[config.mk]
export PLATFORM = ihp-sg13g2
export DESIGN_NAME = disp_scan_sched
export DESIGN_NICKNAME = d
export VERILOG_FILES = /design/src/rtl/disp_scan_sched.sv
export SDC_FILE = /design/constraint.sdc
export NUM_CORES = 1
export LEC_CHECK = 0
export CAP_MARGIN = 20
export CORE_AREA = 18 18 81 84
export DETAILED_ROUTE_END_ITERATION = 7
export DIE_AREA = 0 0 99 102
export DONT_BUFFER_PORTS = 1
export GPL_ROUTABILITY_DRIVEN = 0
export PLACE_DENSITY_LB_ADDON = 0.2
export SKIP_CTS_REPAIR_TIMING = 1
export SYNTH_ARGS = -nofsm -noshare
export SYNTH_HDL_FRONTEND = slang
export SYNTH_SLANG_ARGS = --single-unit
[constraint.sdc]
create_clock -name clk_300Hz -period 2.67 [get_ports clk_300Hz]
set_clock_uncertainty 0.15 [all_clocks]
set_input_delay 0.534 -clock clk_300Hz [delete_from_list [all_inputs] [get_ports clk_300Hz]]
set_output_delay 0.534 -clock clk_300Hz [all_outputs]
set_load 0.05 [all_outputs]
[src/rtl/disp_scan_sched.sv]
// disp_scan_sched: multiplexed display scan scheduler.
//
// Walks the enabled digit groups (group n = register pair 2n/2n+1). For each group it
// requests a segment-data load from the digit datapath, optionally blanks every select
// line for a few ticks, then drives that group's select line for SHOW_TICKS ticks.
//
// Optional feature: define DISP_BLANK_EN to insert the all-off BLANK phase between the
// load and the show phase. Without it, a group is shown on the cycle after load_ack.
//
// Parameters:
//   SHOW_TICKS   - cycles a group is driven on sel_out (1..15)
//   BLANK_TICKS  - cycles of all-off between load and show (1..15, DISP_BLANK_EN only)
//   LOAD_TIMEOUT - cycles load_req may wait for load_ack (1..15)
//
// Ports:
//   clk_300Hz   in   scan clock, all state changes on its rising edge
//   sl_rst_wire in   asynchronous active-low reset
//   grp_en      in   [3:0] bit n high = group n takes part in the scan
//   hold_req    in   level, pins the scan on group hold_sel
//   hold_sel    in   [1:0] group to pin while hold_req is high
//   load_ack    in   datapath has latched the group's segment data
//   load_req    out  request to latch group grp_idx
//   grp_idx     out  [1:0] group being loaded or shown
//   sel_out     out  [3:0] one-hot select, group 0 = bit 3, group 3 = bit 0
//   frame_done  out  one-cycle pulse when the scan wraps
//   err_timeout out  sticky load-timeout flag, cleared only by reset

module disp_scan_sched #(
  parameter int unsigned SHOW_TICKS   = 3,
  parameter int unsigned BLANK_TICKS  = 1,
  parameter int unsigned LOAD_TIMEOUT = 4
) (
  input  logic       clk_300Hz,
  input  logic       sl_rst_wire,
  input  logic [3:0] grp_en,
  input  logic       hold_req,
  input  logic [1:0] hold_sel,
  input  logic       load_ack,
  output logic       load_req,
  output logic [1:0] grp_idx,
  output logic [3:0] sel_out,
  output logic       frame_done,
  output logic       err_timeout
);

  typedef enum logic [1:0] {
    StIdle  = 2'd0,
    StLoad  = 2'd1,
    StBlank = 2'd2,
    StShow  = 2'd3
  } state_e;

  // Terminal counts: the phase ends on the edge where the counter holds these values.
  localparam logic [3:0] ShowLast  = 4'(SHOW_TICKS - 1);
  localparam logic [3:0] ToLast    = 4'(LOAD_TIMEOUT - 1);
  localparam logic [3:0] BlankLast = 4'(BLANK_TICKS - 1);

  state_e     state_q, state_d;
  logic [3:0] cnt_q, cnt_d;
  logic [1:0] grp_q, grp_d;
  logic       frame_q, frame_d;
  logic       err_q, err_d;

  logic [1:0] first_incl;
  logic [1:0] next_strict;
  logic [1:0] pick;
  logic       hold_ok;

  // First enabled group at offset 0..4 (incl) or 1..4 (strict) from 'from', wrapping.
  // Offset 4 lands back on 'from', so a single enabled group selects itself.
  function automatic logic [1:0] find_en(input logic [3:0] en, input logic [1:0] from,
                                         input logic incl);
    logic [1:0] res;
    logic [1:0] idx;
    logic       found;
    res   = from;
    found = 1'b0;
    for (int unsigned k = 0; k < 5; k++) begin
      idx = from + 2'(k);
      if (!found && (incl || (k != 0)) && en[idx]) begin
        res   = idx;
        found = 1'b1;
      end
    end
    return res;
  endfunction

  assign first_incl  = find_en(grp_en, grp_q, 1'b1);
  assign next_strict = find_en(grp_en, grp_q, 1'b0);
  // A hold on a disabled group is ignored and the normal scan continues.
  assign hold_ok     = hold_req && grp_en[hold_sel];
  assign pick        = hold_ok ? hold_sel : next_strict;

`ifndef DISP_BLANK_EN
  logic unused_blank_last;
  assign unused_blank_last = ^BlankLast;
`endif

  always_comb begin
    state_d = state_q;
    cnt_d   = cnt_q;
    grp_d   = grp_q;
    frame_d = 1'b0;
    err_d   = err_q;
    case (state_q)
      StIdle: begin
        if (grp_en != 4'b0000) begin
          state_d = StLoad;
          grp_d   = first_incl;
          cnt_d   = 4'd0;
        end
      end
      StLoad: begin
        // Ack has priority over a timeout expiring on the same edge.
        if (load_ack) begin
          cnt_d = 4'd0;
`ifdef DISP_BLANK_EN
          state_d = StBlank;
`else
          state_d = StShow;
`endif
        end else if (cnt_q == ToLast) begin
          // Give up on the load and show whatever the datapath still holds.
          err_d   = 1'b1;
          state_d = StShow;
          cnt_d   = 4'd0;
        end else begin
          cnt_d = cnt_q + 4'd1;
        end
      end
`ifdef DISP_BLANK_EN
      StBlank: begin
        if (cnt_q == BlankLast) begin
          state_d = StShow;
          cnt_d   = 4'd0;
        end else begin
          cnt_d = cnt_q + 4'd1;
        end
      end
`endif
      StShow: begin
        if (cnt_q == ShowLast) begin
          // Selection point: grp_en and hold are only looked at here and in IDLE.
          cnt_d = 4'd0;
          if (grp_en == 4'b0000) begin
            state_d = StIdle;
          end else begin
            state_d = StLoad;
            grp_d   = pick;
            frame_d = (pick <= grp_q);
          end
        end else begin
          cnt_d = cnt_q + 4'd1;
        end
      end
      default: begin
        state_d = StIdle;
        cnt_d   = 4'd0;
      end
    endcase
  end

  always_ff @(posedge clk_300Hz or negedge sl_rst_wire) begin
    if (!sl_rst_wire) begin
      state_q <= StIdle;
      cnt_q   <= 4'd0;
      grp_q   <= 2'd0;
      frame_q <= 1'b0;
      err_q   <= 1'b0;
    end else begin
      state_q <= state_d;
      cnt_q   <= cnt_d;
      grp_q   <= grp_d;
      frame_q <= frame_d;
      err_q   <= err_d;
    end
  end

  // Outputs decode straight from state so an asynchronous reset clears them at once.
  assign load_req    = (state_q == StLoad);
  assign grp_idx     = grp_q;
  assign sel_out     = (state_q == StShow) ? (4'b1000 >> grp_q) : 4'b0000;
  assign frame_done  = frame_q;
  assign err_timeout = err_q;

endmodule

Word-level counts from Yosys, hierarchy flattened. Index checks and enable logic that the tools add are counted.

Output and inout port bits: 9. Logic and storage cells: 94. Register bits after elaboration: 10. Memories: 0. ROM bits: 0. Input port bits: 10. Memory bits (writable): 0. Bits in latches: 0.

Div/mod/pow operators: 0. Order comparisons: 6. Equality and inequality tests: 10. $mul: 0. Reductions and logical operators: 22. Bitwise gates (word level): 1. Shift operators: 1. $add $sub $neg: 4. Mux-type cells: 45.

Operators by type and width (number): $mux 2 (16); $mux 4 (5); $mux 1 (16); $lt 2x3->1 const B (5); $pmux 4 s3 (1); $bmux 1 s2 (5); $eq 4x2->1 const B (2); $logic_and 1x1->1 (8); $ne 2x2->1 const B (4); $logic_not 1->1 (7); $pmux 2 s3 (1); $reduce_and 3->1 (2); $reduce_and 6->1 (1); $add 2x2->2 const B (2); $add 4x1->4 const B (1); $logic_not 4->1 (1); $ne 4x4->1 const B (1); $pmux 2 s2 (1); $reduce_bool 4->1 (1); $shr 4x2->4 const A (1); $ne 3x2->1 const B (1); $add 2x1->2 const B (1); $eq 2x1->1 const B (1); $eq 2x2->1 const B (1); other kinds (4) (4).

Longest topological paths before layout. Gate-level depths: netlist of run 1.

Depth after elaboration: 18. Mapped depth: 7.

Least setup slack after synthesis of run 1. Ideal clock, no wire load.

Path type: reg2out. Start: register grp_q[0] (netlist: grp_idx[0]). End: output sel_out[0]. Cell stages (with the launch flop): 3. Path slack: 0.991 ns. Data required time: 1.986 ns. Arrival: 0.995 ns. Cells stage by stage: dfrbpq_1 -> inv_1 -> nor3_1.

Cells in the longest elaborated chain, start to end: 2.

RTL lines: start: declaration (RTL line 60) `logic [1:0] grp_q, grp_d;`; start signal: assignment (RTL line 173) `grp_q <= grp_d;`; $shr 4x2->4 (RTL line 182) `assign sel_out = (state_q == StShow) ? (4'b1000 >> grp_q) : 4'b0000;`; $mux 4 (RTL line 182); end: declaration (RTL line 41) `output logic [3:0] sel_out,`.

No other way between the ends.

Final worst setup path of run 1.
Start: register grp_q[1] (netlist: grp_idx[1]). End: output sel_out[3].

The elaborated chain is that of the path after synthesis.

==> metrics.md, run 1 <==
| Metric | Value |
|---|---|
| R2R cell count | 8 |
| Largest family of logic cells by synthesized area | simple AND/OR/NAND/NOR gates |
| Status | completed |
| Die area | slightly above 0.01 sq mm |
| CTS Root Buffer Type | buf_2 |
| Slowest CP cell | nor2_1 |
| Highest Signal Layer | Metal4 |
| Number of synthesized register bits | 10 |
| Fin nets | 142 |
| Worst Hold Class | flip-flop to flip-flop |
| Pin count of the biggest net entering global routing | 11 |
| Port bufs | 0 |
| CTS tree | done |
| FP Rows | 17 |
| WP data arrival | 970 ps |
| Worst Path Required | between 1500 and 2000 ps |
| Endpoints failing setup | 0 |
| Final Slew Violations | 0 |
| Setup crit start | grp_idx[1] |
| Metal3 WL | 1500 um |
| Synth area leaders | dfrbpq_1 29%, nand2b_1 6.0%, o21ai_1 6.0%, nor2_1 5.6%, a21oi_1 4.9% |
| First-pass GRT wire length | 5330 um |
| HPWL after DPL | between 2000 and 3000 um |
| Top Ports | 19 |
| Post-synthesis sequential area ratio | 29.3% |
| Chip width | 99 um |
| WHS Endpoint | cnt_q[3] |
| Antenna cell count | 0 |
| PD cells | 485 mW/mm^2 |
| Crit. path cell count | 3 |
| Min-delay src | cnt_q[3] |
| Compound-cell area share of the yosys netlist | 21.1% |
| Setup TNS | 0 ps |
| Cell family with the largest share of critical-path delay | simple AND/OR/NAND/NOR gates |
| Filler Cell Count | 278 |
| Post-Syn Area per Cell | 13.4 sq um |
| Antenna-violating nets left | 0 |
| Clock latency on the worst-skew pair | roughly 160 ps |
| Via/cell ratio | 6.61 |
| Yosys warning count | 1 |
| DRC | 0 |
| DR pass1 iterations | 4 |
| Worst-path fanout max | 7 |
| Max_cap viols | 0 |
| Max-fanout violation count | 0 |
| Mapped Nets | 135 |
| Worst VDD drop | 1880 uV |
| Kind of critical path | flip-flop to output pin |
| Clk sink count | 10 |
| RSZ-0062 raised after global routing | false |
| Achievable clock frequency | 604 MHz |
| Total grt overflow | 0 |
| Worst reg2reg endpoint | grp_idx[0] |
| Hold Crit Depth | 2 |
| Crit end category | output pin |
| H-Tree Level Count | 1 |
| Share of layout cells above drive strength 1 | 9.23% |
| Starting Density | 41.7% |
| Util after Layout | 40.7% |
| Final hold violation count | 0 |
| Tmin final | 1660 ps |
| Synth-to-layout area growth | -2.28% |
| Pleak | 150 nW |
| Core area | 0.00401 sq mm |
| Yosys top cell by area | dfrbpq_1 |
| Starting DRT DRC Count | 20 |
| Deepest clock path buffer count | 2 |
| Synth unique cells | 31 |
| Synth top area share | 29.3% |
| Simple-gate portion of the synthesized area | 36.5% |
| Mux cell area share after synthesis | under 10% |
| XOR/XNOR Fraction of Synth Area | 0.869% |
| CP max stage delay | approximately 350 ps |
| DRT Wirelength | 3130 um |
| Metal2 WL | 1600 um |
| Vias | 859 |
| Overall Global Routing Usage | around 4.6% |
| Flop2flop setup slack | 1030 ps |
| Total CTS buffers | 3 |
| Clock-pin slew of the registers on the worst-case setup and hold paths | 60 ps |
| WL per Instance | 24.1 um |
| Mapped Area | 0.00167 sq mm |
| Measured slew at the worst slew-check pin | 450 ps |
| Die height | 102 um |
| Worst R2R Start | grp_idx[1] |
| Metal4 wire len | 30 um |
| Period utilization | 62.0% |
| Min Hold Slack | 186 ps |
| Number of global-route vias before repair | 874 |
| Antenna violations before repair | 0 |
| CP bufs+invs | 1 |
| Tap Count | 0 |
| CP Launch Type | flip-flop |
| Slew HR | 82.0% |
| Mapped Cells | between 100 and 150 |
| CP cell instances | buf_1, or2_1, nor2_1 |
==> registers in the layout, summed over array words and instances (netlist names) <==
register and count:
err_timeout 1, state_q 2, frame_done 1, grp_idx 2
cnt_q 4
==> cell type report <==
class	instances	area [sq um]	share of cell area, %
Multi-Input combinational cell	104	1030	63.1
Sequential cell	10	490	30.0
Timing Repair Buffer	7	50.8	3.11
Inverter	6	34.5	2.11
Clock buffer	3	27.2	1.67
==> synthesized netlist by cell type <==
cell      instances
a21o_1            4
a21oi_1           9
a21oi_2           1
a221oi_1          2
a22oi_1           7
and2_1            3
buf_16            1
buf_2             1
buf_4             1
buf_8             2
dfrbpq_1         10
inv_1             5
inv_2             1
mux2_1            3
nand2_1           6
nand2_2           2
nand2b_1         11
nand2b_2          1
nand3_1           6
nand3b_1          4
nand4_1           1
nor2_1           13
nor2_2            3
nor2b_1           5
nor3_1            4
nor3_2            1
nor4_1            2
o21ai_1          11
or2_1             3
or3_1             1
xor2_1            1
==> metrics by stage <==
stage | cell area, sq um | total power, mW | std cells | setup slack [ps]
5_1_grt | 1630 | 0.852 | 130 | 877
2_1_floorplan | 1670 | 0.691 | 125 | 991
3_3_place_gp | 1610 | 0.741 | 127 | 1070
3_5_place_dp | 1610 | 0.745 | 127 | 1050
6_report | 1630 | 0.792 | 130 | 1010
4_1_cts | 1630 | 0.798 | 130 | 995
==> worst register-to-register path, stage delays in order (launching register included) <==
cell and delay (ps):
dfrbpq_1 200, buf_1 150, buf_1 320, nor2_1 170
o21ai_1 130, nand3_1 140, a21o_1 140, a22oi_1 80
nand2b_1 60
==> worst max path at each step <==
stage | endpoint | slack, ps
finish | sel_out[3] | 1010
global route | frame_done | 880
CTS | sel_out[3] | 990
detailed placement | grp_idx[0] | 1050
global placement | grp_idx[0] | 1070
floorplan | sel_out[0] | 990
==> placed cells by master, fill, tap and decap left out, drive strengths merged <==
master  count
nor2       16
nand2b     12
o21ai      11
dfrbpq     10
a21oi      10
buf        10
nand2       8
a22oi       7
nand3       6
inv         6
nor2b       5
nor3        5
nand3b      4
a21o        4
or2         3
and2        3
mux2        3
nor4        2
a221oi      2
or3         1
nand4       1
xor2        1
==> cell families (layout without fill, tap and decap cells) <==
kind of cell | Yosys count | after routing
AO/OA/AOI/OAI | 34 | 34
multiplexers | 3 | 3
XOR/XNOR | 1 | 1
AND/OR/NAND/NOR | 66 | 66
buffers and inverters | 11 | 16
flip-flops | 10 | 10
==> power breakdown <==
group / switching (mW) / internal, mW
clock: 0.0308 / 0.0224
sequential: 0.0561 / 0.285
combinational: 0.257 / 0.141
==> routing by layer <==
layer	track usage [%]	vias up
Metal5	0	-
Metal4	0	0
Metal3	7.99	8
Metal2	10.8	390
Metal1	-	461
(Power assumes the default switching activity.)
==> run 2: changes to the inputs <==
ABC_AREA = 1   (was unset)
clock period = 1.7 ns   (was 2.67 ns; I/O delays follow)
==> run 2 against run 1 <==
  * Count of clock-buffer cells in the layout is the same
  * Routed wire length grew 11%
  * Synthesized area up 8.7%
  * Critical path depth rose by 10
  * Design area is 15% higher
  * Largest cell class unchanged
==> metrics.md, run 2 <==
| Metric | Value |
|---|---|
| Setup TNS | 0 ps (unchanged) |
| Clock-pin slew of the registers on the worst-case setup and hold paths | 60 ps (about the same) |
| PD cells | 879 mW/mm^2 (+81%) |
| Total grt overflow | 0 (unchanged) |
| CTS Root Buffer Type | buf_2 |
| Vias | 1071 (+25%) |
| Worst Hold Class | primary input to asynchronous set/reset pin |
| Worst Path Required | 1600 ps (-390 ps) |
| RSZ-0062 raised after global routing | false |
| Crit end category | flip-flop |
| Chip width | 99 um (unchanged) |
| WL per Instance | 19.4 um (-20%) |
| Kind of critical path | flip-flop to flip-flop |
| Commonest non-fill, non-tap cell in the layout | nand2_1 |
| DRT Wirelength | 3480 um (+11%) |
| Worst-path fanout max | 8 (+1) |
| Fin nets | 192 (+35%) |
| HPWL after DPL | 2960 um (+17%) |
| Mapped Nets | 177 (+31%) |
| Overall Global Routing Usage | 5.16% (+0.52 points) |
| Die height | 102 um (unchanged) |
| Top-count cell post-synth | nand2_1 |
| Post-synthesis sequential area ratio | 27.0% (-2.3 points) |
| Util after Layout | 46.7% (+6.0 points) |
| Status | completed |
| Clk sink count | 10 (unchanged) |
| Final Slew Violations | 0 (unchanged) |
| Number of synthesized register bits | 10 (unchanged) |
| Post-Syn Area per Cell | 10.9 sq um (-19%) |
| Measured slew at the worst slew-check pin | 269 ps (-182 ps) |
| Synth area leaders | dfrbpq_1 27%, nand2_1 21%, nor2_1 8.0%, nand3_1 7.0%, inv_1 5.7% |
| Pin count of the biggest net entering global routing | 11 (unchanged) |
| Synth top area share | 27.0% (-2.3 points) |
| Top Ports | 19 (unchanged) |
| Metal3 WL | 1280 um (-15%) |
| Clock latency on the worst-skew pair | 160 ps (about the same) |
| Tap Count | 0 (unchanged) |
| Starting DRT DRC Count | 85 (+330%) |
| Synth-to-layout area growth | 3.20% |
| Pleak | 133 nW (-11%) |
| Metal2 WL | 2110 um (+32%) |
| Period utilization | 89.1% |
| Port bufs | 0 (unchanged) |
| Metal4 wire len | 94 um (+210%) |
| Top_reg_cell synth | dfrbpq_1 |
| Commonest non-fill, non-tap cells in the layout | 51 x nand2_1, 19 x inv_1, 19 x nor2_1 |
| Yosys warning count | 1 (unchanged) |
| Endpoints failing setup | 0 (unchanged) |
| DR pass1 iterations | 4 (unchanged) |
| Core area | 0.00401 sq mm (unchanged) |
| Die area | 0.0101 sq mm (unchanged) |
| Yosys top cell by area | dfrbpq_1 |
| H-Tree Level Count | 1 (unchanged) |
| Achievable clock frequency | 660 MHz |
| Number of flip-flops in the largest register | 4 (unchanged) |
| Tmin final | 1510 ps |
| Via/cell ratio | 5.95 (-10%) |
| Antenna-violating nets left | 0 (unchanged) |
| Deepest clock path buffer count | 2 (unchanged) |
| Starting Density | 45.3% (+3.6 points) |
| Mapped Area | 0.00182 sq mm (+8.7%) |
| Slew HR | 89.3% (+7.2 points) |
| Commonest cells post-synth | 52 x nand2_1, 20 x nor2_1, 19 x inv_1, 14 x nand3_1 |
| Synth unique cells | 23 (-26%) |
| WP data arrival | 1410 ps (+440 ps) |
| R2R cell count | 13 (+5) |
| Worst VDD drop | 7790 uV (+310%) |
| Final hold violation count | 0 (unchanged) |
| First-pass GRT wire length | 5940 um (+11%) |
| Filler Cell Count | 283 (+1.8%) |
| CTS tree | done |
| Antenna cell count | 0 (unchanged) |
| Max-fanout violation count | 0 (unchanged) |
| CP Launch Type | flip-flop |
| Antenna violations before repair | 0 (unchanged) |
| DRC | 0 (unchanged) |
| Number of global-route vias before repair | 1044 (+19%) |
| Max_cap viols | 0 (unchanged) |
| FP Rows | 17 (unchanged) |
| Largest Register | cnt_q |
| Mapped Cells | 167 (+34%) |
| Total CTS buffers | 3 (unchanged) |
| Share of layout cells above drive strength 1 | 10.0% (+0.77 points) |
## run 2: changes by cell type in the layout (fill, tap and decap cells not counted), moves of 4 or more
cell      delta
nor2b_1      -4
a22oi_1      -7
o21ai_1      -4
inv_1       +14
nand3_1      +8
nand2_1     +45
nand2b_1     -7
nor2_1       +6
## run 2: stage by stage
stage / hold WS [ps] / instance area, sq um / std cells / setup slack (ps) / power, mW
finish: 119 / 1870 / 180 / 185 / 1.65
global route: 101 / 1870 / 180 / 15.5 / 1.81
CTS: 118 / 1870 / 180 / 151 / 1.65
detailed placement: 141 / 1840 / 177 / 177 / 1.56
global placement: 133 / 1840 / 177 / 254 / 1.54
floorplan: 123 / 1820 / 167 / 163 / 1.41
## run 2: layer usage
layer	vias to the layer above	part of all wire, %	global-route usage, %
Metal5	-	0	0
Metal4	0	2.7	0
Metal3	30	37	7.06
Metal2	475	60	14.3
Metal1	566	-	-
## run 2: kinds of logic (layout without fill, tap and decap cells)
| logic type | count (synthesis) | in the layout | share of synthesized area (%) |
|---|---|---|---|
| xor gates and xnor gates | 4 | 4 | 3.20 |
| DFF | 10 | 10 | 27.0 |
| and+or+nand+nor | 112 | 112 | 50.3 |
| buffers and inverters | 23 | 36 | 10.3 |
| AOI/OAI and AO/OA | 18 | 18 | 9.19 |
## run 2: worst paths after layout
kind	from	end	slack (ps)
worst max-delay path	grp_idx[0]	grp_idx[1]	190
worst min-delay path	sl_rst_wire	cnt_q[1]	120
worst max register to register	grp_idx[0]	grp_idx[1]	190
worst min register to register	cnt_q[2]	cnt_q[2]	160
max in group asynchronous	sl_rst_wire	grp_idx[1]	1260
min in group clk_300Hz	cnt_q[2]	cnt_q[2]	160
## run 2: cell type report
| type | instances | area, sq um | share of cell area, % |
|---|---|---|---|
| multi-input cells | 134 | 1150 | 61.2 |
| repair buffers | 12 | 92.5 | 4.94 |
| flip-flops and latches | 10 | 490 | 26.1 |
| inverters | 21 | 118 | 6.29 |
| clock buffers | 3 | 27.2 | 1.45 |
## run 2: worst max-delay path: stages (launching register included)
cell and delay, ps:
dfrbpq_1 280, buf_1 160, nand2_1 110, nand2_1 60, nand2_1 70, nand2_1 100, nor2_1 70, nand2b_1 40
nand2_1 60, nand2_2 40, nand3_1 90, nor2_1 80, nand2_1 50, nand2_1 30
## run 2: power by group
group | total, mW | switching (mW) | internal [mW]
logic | 1.04 | 0.686 | 0.351
clock network | 0.0854 | 0.0501 | 0.0352
registers | 0.525 | 0.0835 | 0.442
==> run 3: changes to the inputs <==
--- a/config.mk
+++ b/config.mk
@@ -15,2 +15,3 @@
 export PLACE_DENSITY_LB_ADDON = 0.2
+export REMOVE_ABC_BUFFERS = 1
 export SKIP_CTS_REPAIR_TIMING = 1
@@ -19 +20,2 @@
 export SYNTH_SLANG_ARGS = --single-unit
+export TNS_END_PERCENT = 100
==> constraint.sdc (replaced) <==
create_clock -name clk_300Hz -period 1.7 [get_ports clk_300Hz]
set_clock_uncertainty 0.15 [all_clocks]
set_input_delay 0.17 -clock clk_300Hz [delete_from_list [all_inputs] [get_ports clk_300Hz]]
set_output_delay 0.17 -clock clk_300Hz [all_outputs]
set_load 0.05 [all_outputs]
==> run 3 against run 2 <==
  * The run now ends with fanout limit unresolved
  * Routed wire length is 1.7% lower
  * Count of clock-buffer cells in the layout unchanged
  * First-iteration DRC count fell by 15%
  * Clock power shrank 4.0%
  * Power down 0.34%
  * Global-route usage grew 0.094 points
  * Fmax up 0.82%
  * Critical path depth is the same
  * Combinational power about the same
  * Critical endpoint unchanged
  * Largest cell class unchanged
  * Highest routed layer unchanged
==> metrics.md, run 3 (synthesized netlist as in run 2, its figures left out) <==
| Metric | Value |
|---|---|
| Status | complete, but fails checks |
| Failing checks | fanout limit |
| Number of global-route vias before repair | 1068 (+2.3%) |
| Slowest CP cell | dfrbpq_2 |
| Starting DRT DRC Count | 72 (-15%) |
| Via/cell ratio | 5.85 (-1.7%) |
| Clock latency on the worst-skew pair | 160 ps (about the same) |
| CP Launch Type | flip-flop |
| Worst-path fanout max | 7 (-1) |
| Synth-to-layout area growth | 3.20% (unchanged) |
| Fin nets | 192 (unchanged) |
| Tmin final | 1500 ps (-12.4 ps) |
| PD cells | 876 mW/mm^2 (-0.34%) |
| CP cell instances | buf_1, nand2_1, inv_1, nor2_1, nor2_1, nor2_2, nand3_1, nand2_1, a21oi_1, nor2_2, nor2_1, nand2_1, nand2_1 |
| Cell family with the largest share of critical-path delay | simple AND/OR/NAND/NOR gates |
| Filler Cell Count | 265 (-6.4%) |
| RSZ-0062 raised after global routing | false |
| Starting Density | 45.3% (unchanged) |
| Measured slew at the worst slew-check pin | 351 ps (+82.1 ps) |
| Pin count of the biggest net entering global routing | 11 (unchanged) |
| Number of flip-flops in the largest register | 4 (unchanged) |
| Core area | 0.00401 sq mm (unchanged) |
| WL per Instance | 19.0 um (-1.7%) |
| DRT Wirelength | 3430 um (-1.7%) |
| Flop2flop setup slack | 200 ps (about the same) |
| Post-route cell area | 0.00187 sq mm (unchanged) |
| Endpoints failing setup | 0 (unchanged) |
| FP Rows | 17 (unchanged) |
| Chip width | 99 um (unchanged) |
| Total grt overflow | 0 (unchanged) |
| Clock-pin slew of the registers on the worst-case setup and hold paths | 60 ps (about the same) |
| Metal2 WL | 1930 um (-8.4%) |
| Slew HR | 86.0% (-3.3 points) |
| CP max stage delay | 230 ps (-50 ps) |
| DR pass1 iterations | 4 (unchanged) |
| Final Slew Violations | 0 (unchanged) |
| Largest Register | cnt_q |
| First-pass GRT wire length | 6090 um (+2.5%) |
| CP bufs+invs | 2 (+1) |
| Antenna cell count | 0 (unchanged) |
| Die area | 0.0101 sq mm (unchanged) |
| Worst VDD drop | 7210 uV (-7.5%) |
| Tap Count | 0 (unchanged) |
| Share of layout cells above drive strength 1 | 8.33% (-1.7 points) |
| CTS tree | done |
| Commonest non-fill, non-tap cell in the layout | nand2_1 |
| Metal4 wire len | 57 um (-39%) |
| Pleak | 137 nW (+2.7%) |
| Total CTS buffers | 3 (unchanged) |
| HPWL after DPL | 2880 um (-2.5%) |
| Deepest clock path buffer count | 2 (unchanged) |
| Top Ports | 19 (unchanged) |
| DRC | 0 (unchanged) |
| Commonest non-fill, non-tap cells in the layout | 52 x nand2_1, 20 x nor2_1, 19 x inv_1 |
| Period utilization | 88.4% (-0.73 points) |
| Placed cell area | 0.00183 sq mm (-0.59%) |
| Kind of critical path | flip-flop to flip-flop |
| WP data arrival | 1400 ps (about the same) |
| H-Tree Level Count | 1 (unchanged) |
| Port bufs | 0 (unchanged) |
| Final hold violation count | 0 (unchanged) |
| Vias | 1053 (-1.7%) |
| Die height | 102 um (unchanged) |
| Antenna-violating nets left | 0 (unchanged) |
| Metal3 WL | 1440 um (+12%) |
| Worst Path Required | 1600 ps (about the same) |
| Most frequent CP cell | nand2_1 |
| Overall Global Routing Usage | 5.26% (+0.094 points) |
| Clk sink count | 10 (unchanged) |
| Antenna violations before repair | 0 (unchanged) |
| Max_cap viols | 0 (unchanged) |
| Crit end category | flip-flop |
| Setup TNS | 0 ps (unchanged) |
| Achievable clock frequency | 666 MHz (+0.82%) |
| Worst Hold Class | primary input to flip-flop |
| Max-fanout violation count | 1 (+1) |
| CTS Root Buffer Type | buf_2 |
run 3: changes by cell type in the layout (fill, tap and decap cells not counted), sizes merged:
cell,change
buf,-1
dlygate4sd3,+1
run 3: final timing paths:
| path | startpoint | to | cells after the start |
|---|---|---|---|
| worst max register to register | grp_idx[0] | grp_idx[1] | 13 |
| max in group asynchronous | sl_rst_wire | grp_idx[1] | 1 |
| worst max-delay path | grp_idx[0] | grp_idx[1] | 13 |
| min in group asynchronous | sl_rst_wire | grp_idx[0] | 1 |
| worst min-delay path | load_ack | err_timeout | 3 |
| worst min register to register | cnt_q[2] | cnt_q[2] | 2 |
run 3: cell type report:
type,instances,area [sq um],area share (%)
repair buffers,12,98.0,5.23
flip-flops and latches,10,492,26.2
clock buffers,3,27.2,1.45
inverters,21,118,6.29
multi-input cells,134,1140,60.8
run 3: worst reg2reg max path: cells and delay by family, from the launching register on:
family | cells | stage delay, ps
buf+inv | 2 | 180
flops | 1 | 230
compound gates | 1 | 80
simple gates | 10 | 740
run 3: per-layer routing:
metal,vias up,part of all wire (%),global-route usage [%]
Metal5,-,0,0
Metal4,0,1.7,0.188
Metal3,14,42,8.14
Metal2,474,56,13.2
Metal1,565,-,-
run 3: where the power goes:
part,internal [mW],switching [mW]
logic,0.346,0.686
registers,0.444,0.0845
clock network,0.0351,0.0468
run 3: through the flow:
stage	worst slack, ps	std cells	utilization, %	hold WS [ps]	power (mW)
final	197	180	46.7	51.7	1.64
after global routing	15.0	180	46.7	53.6	1.81
after CTS	181	179	46.3	-50.7	1.64
after detailed placement	201	176	45.6	122	1.55
after global placement	233	176	45.6	121	1.55
after floorplan	174	165	-	117	1.33
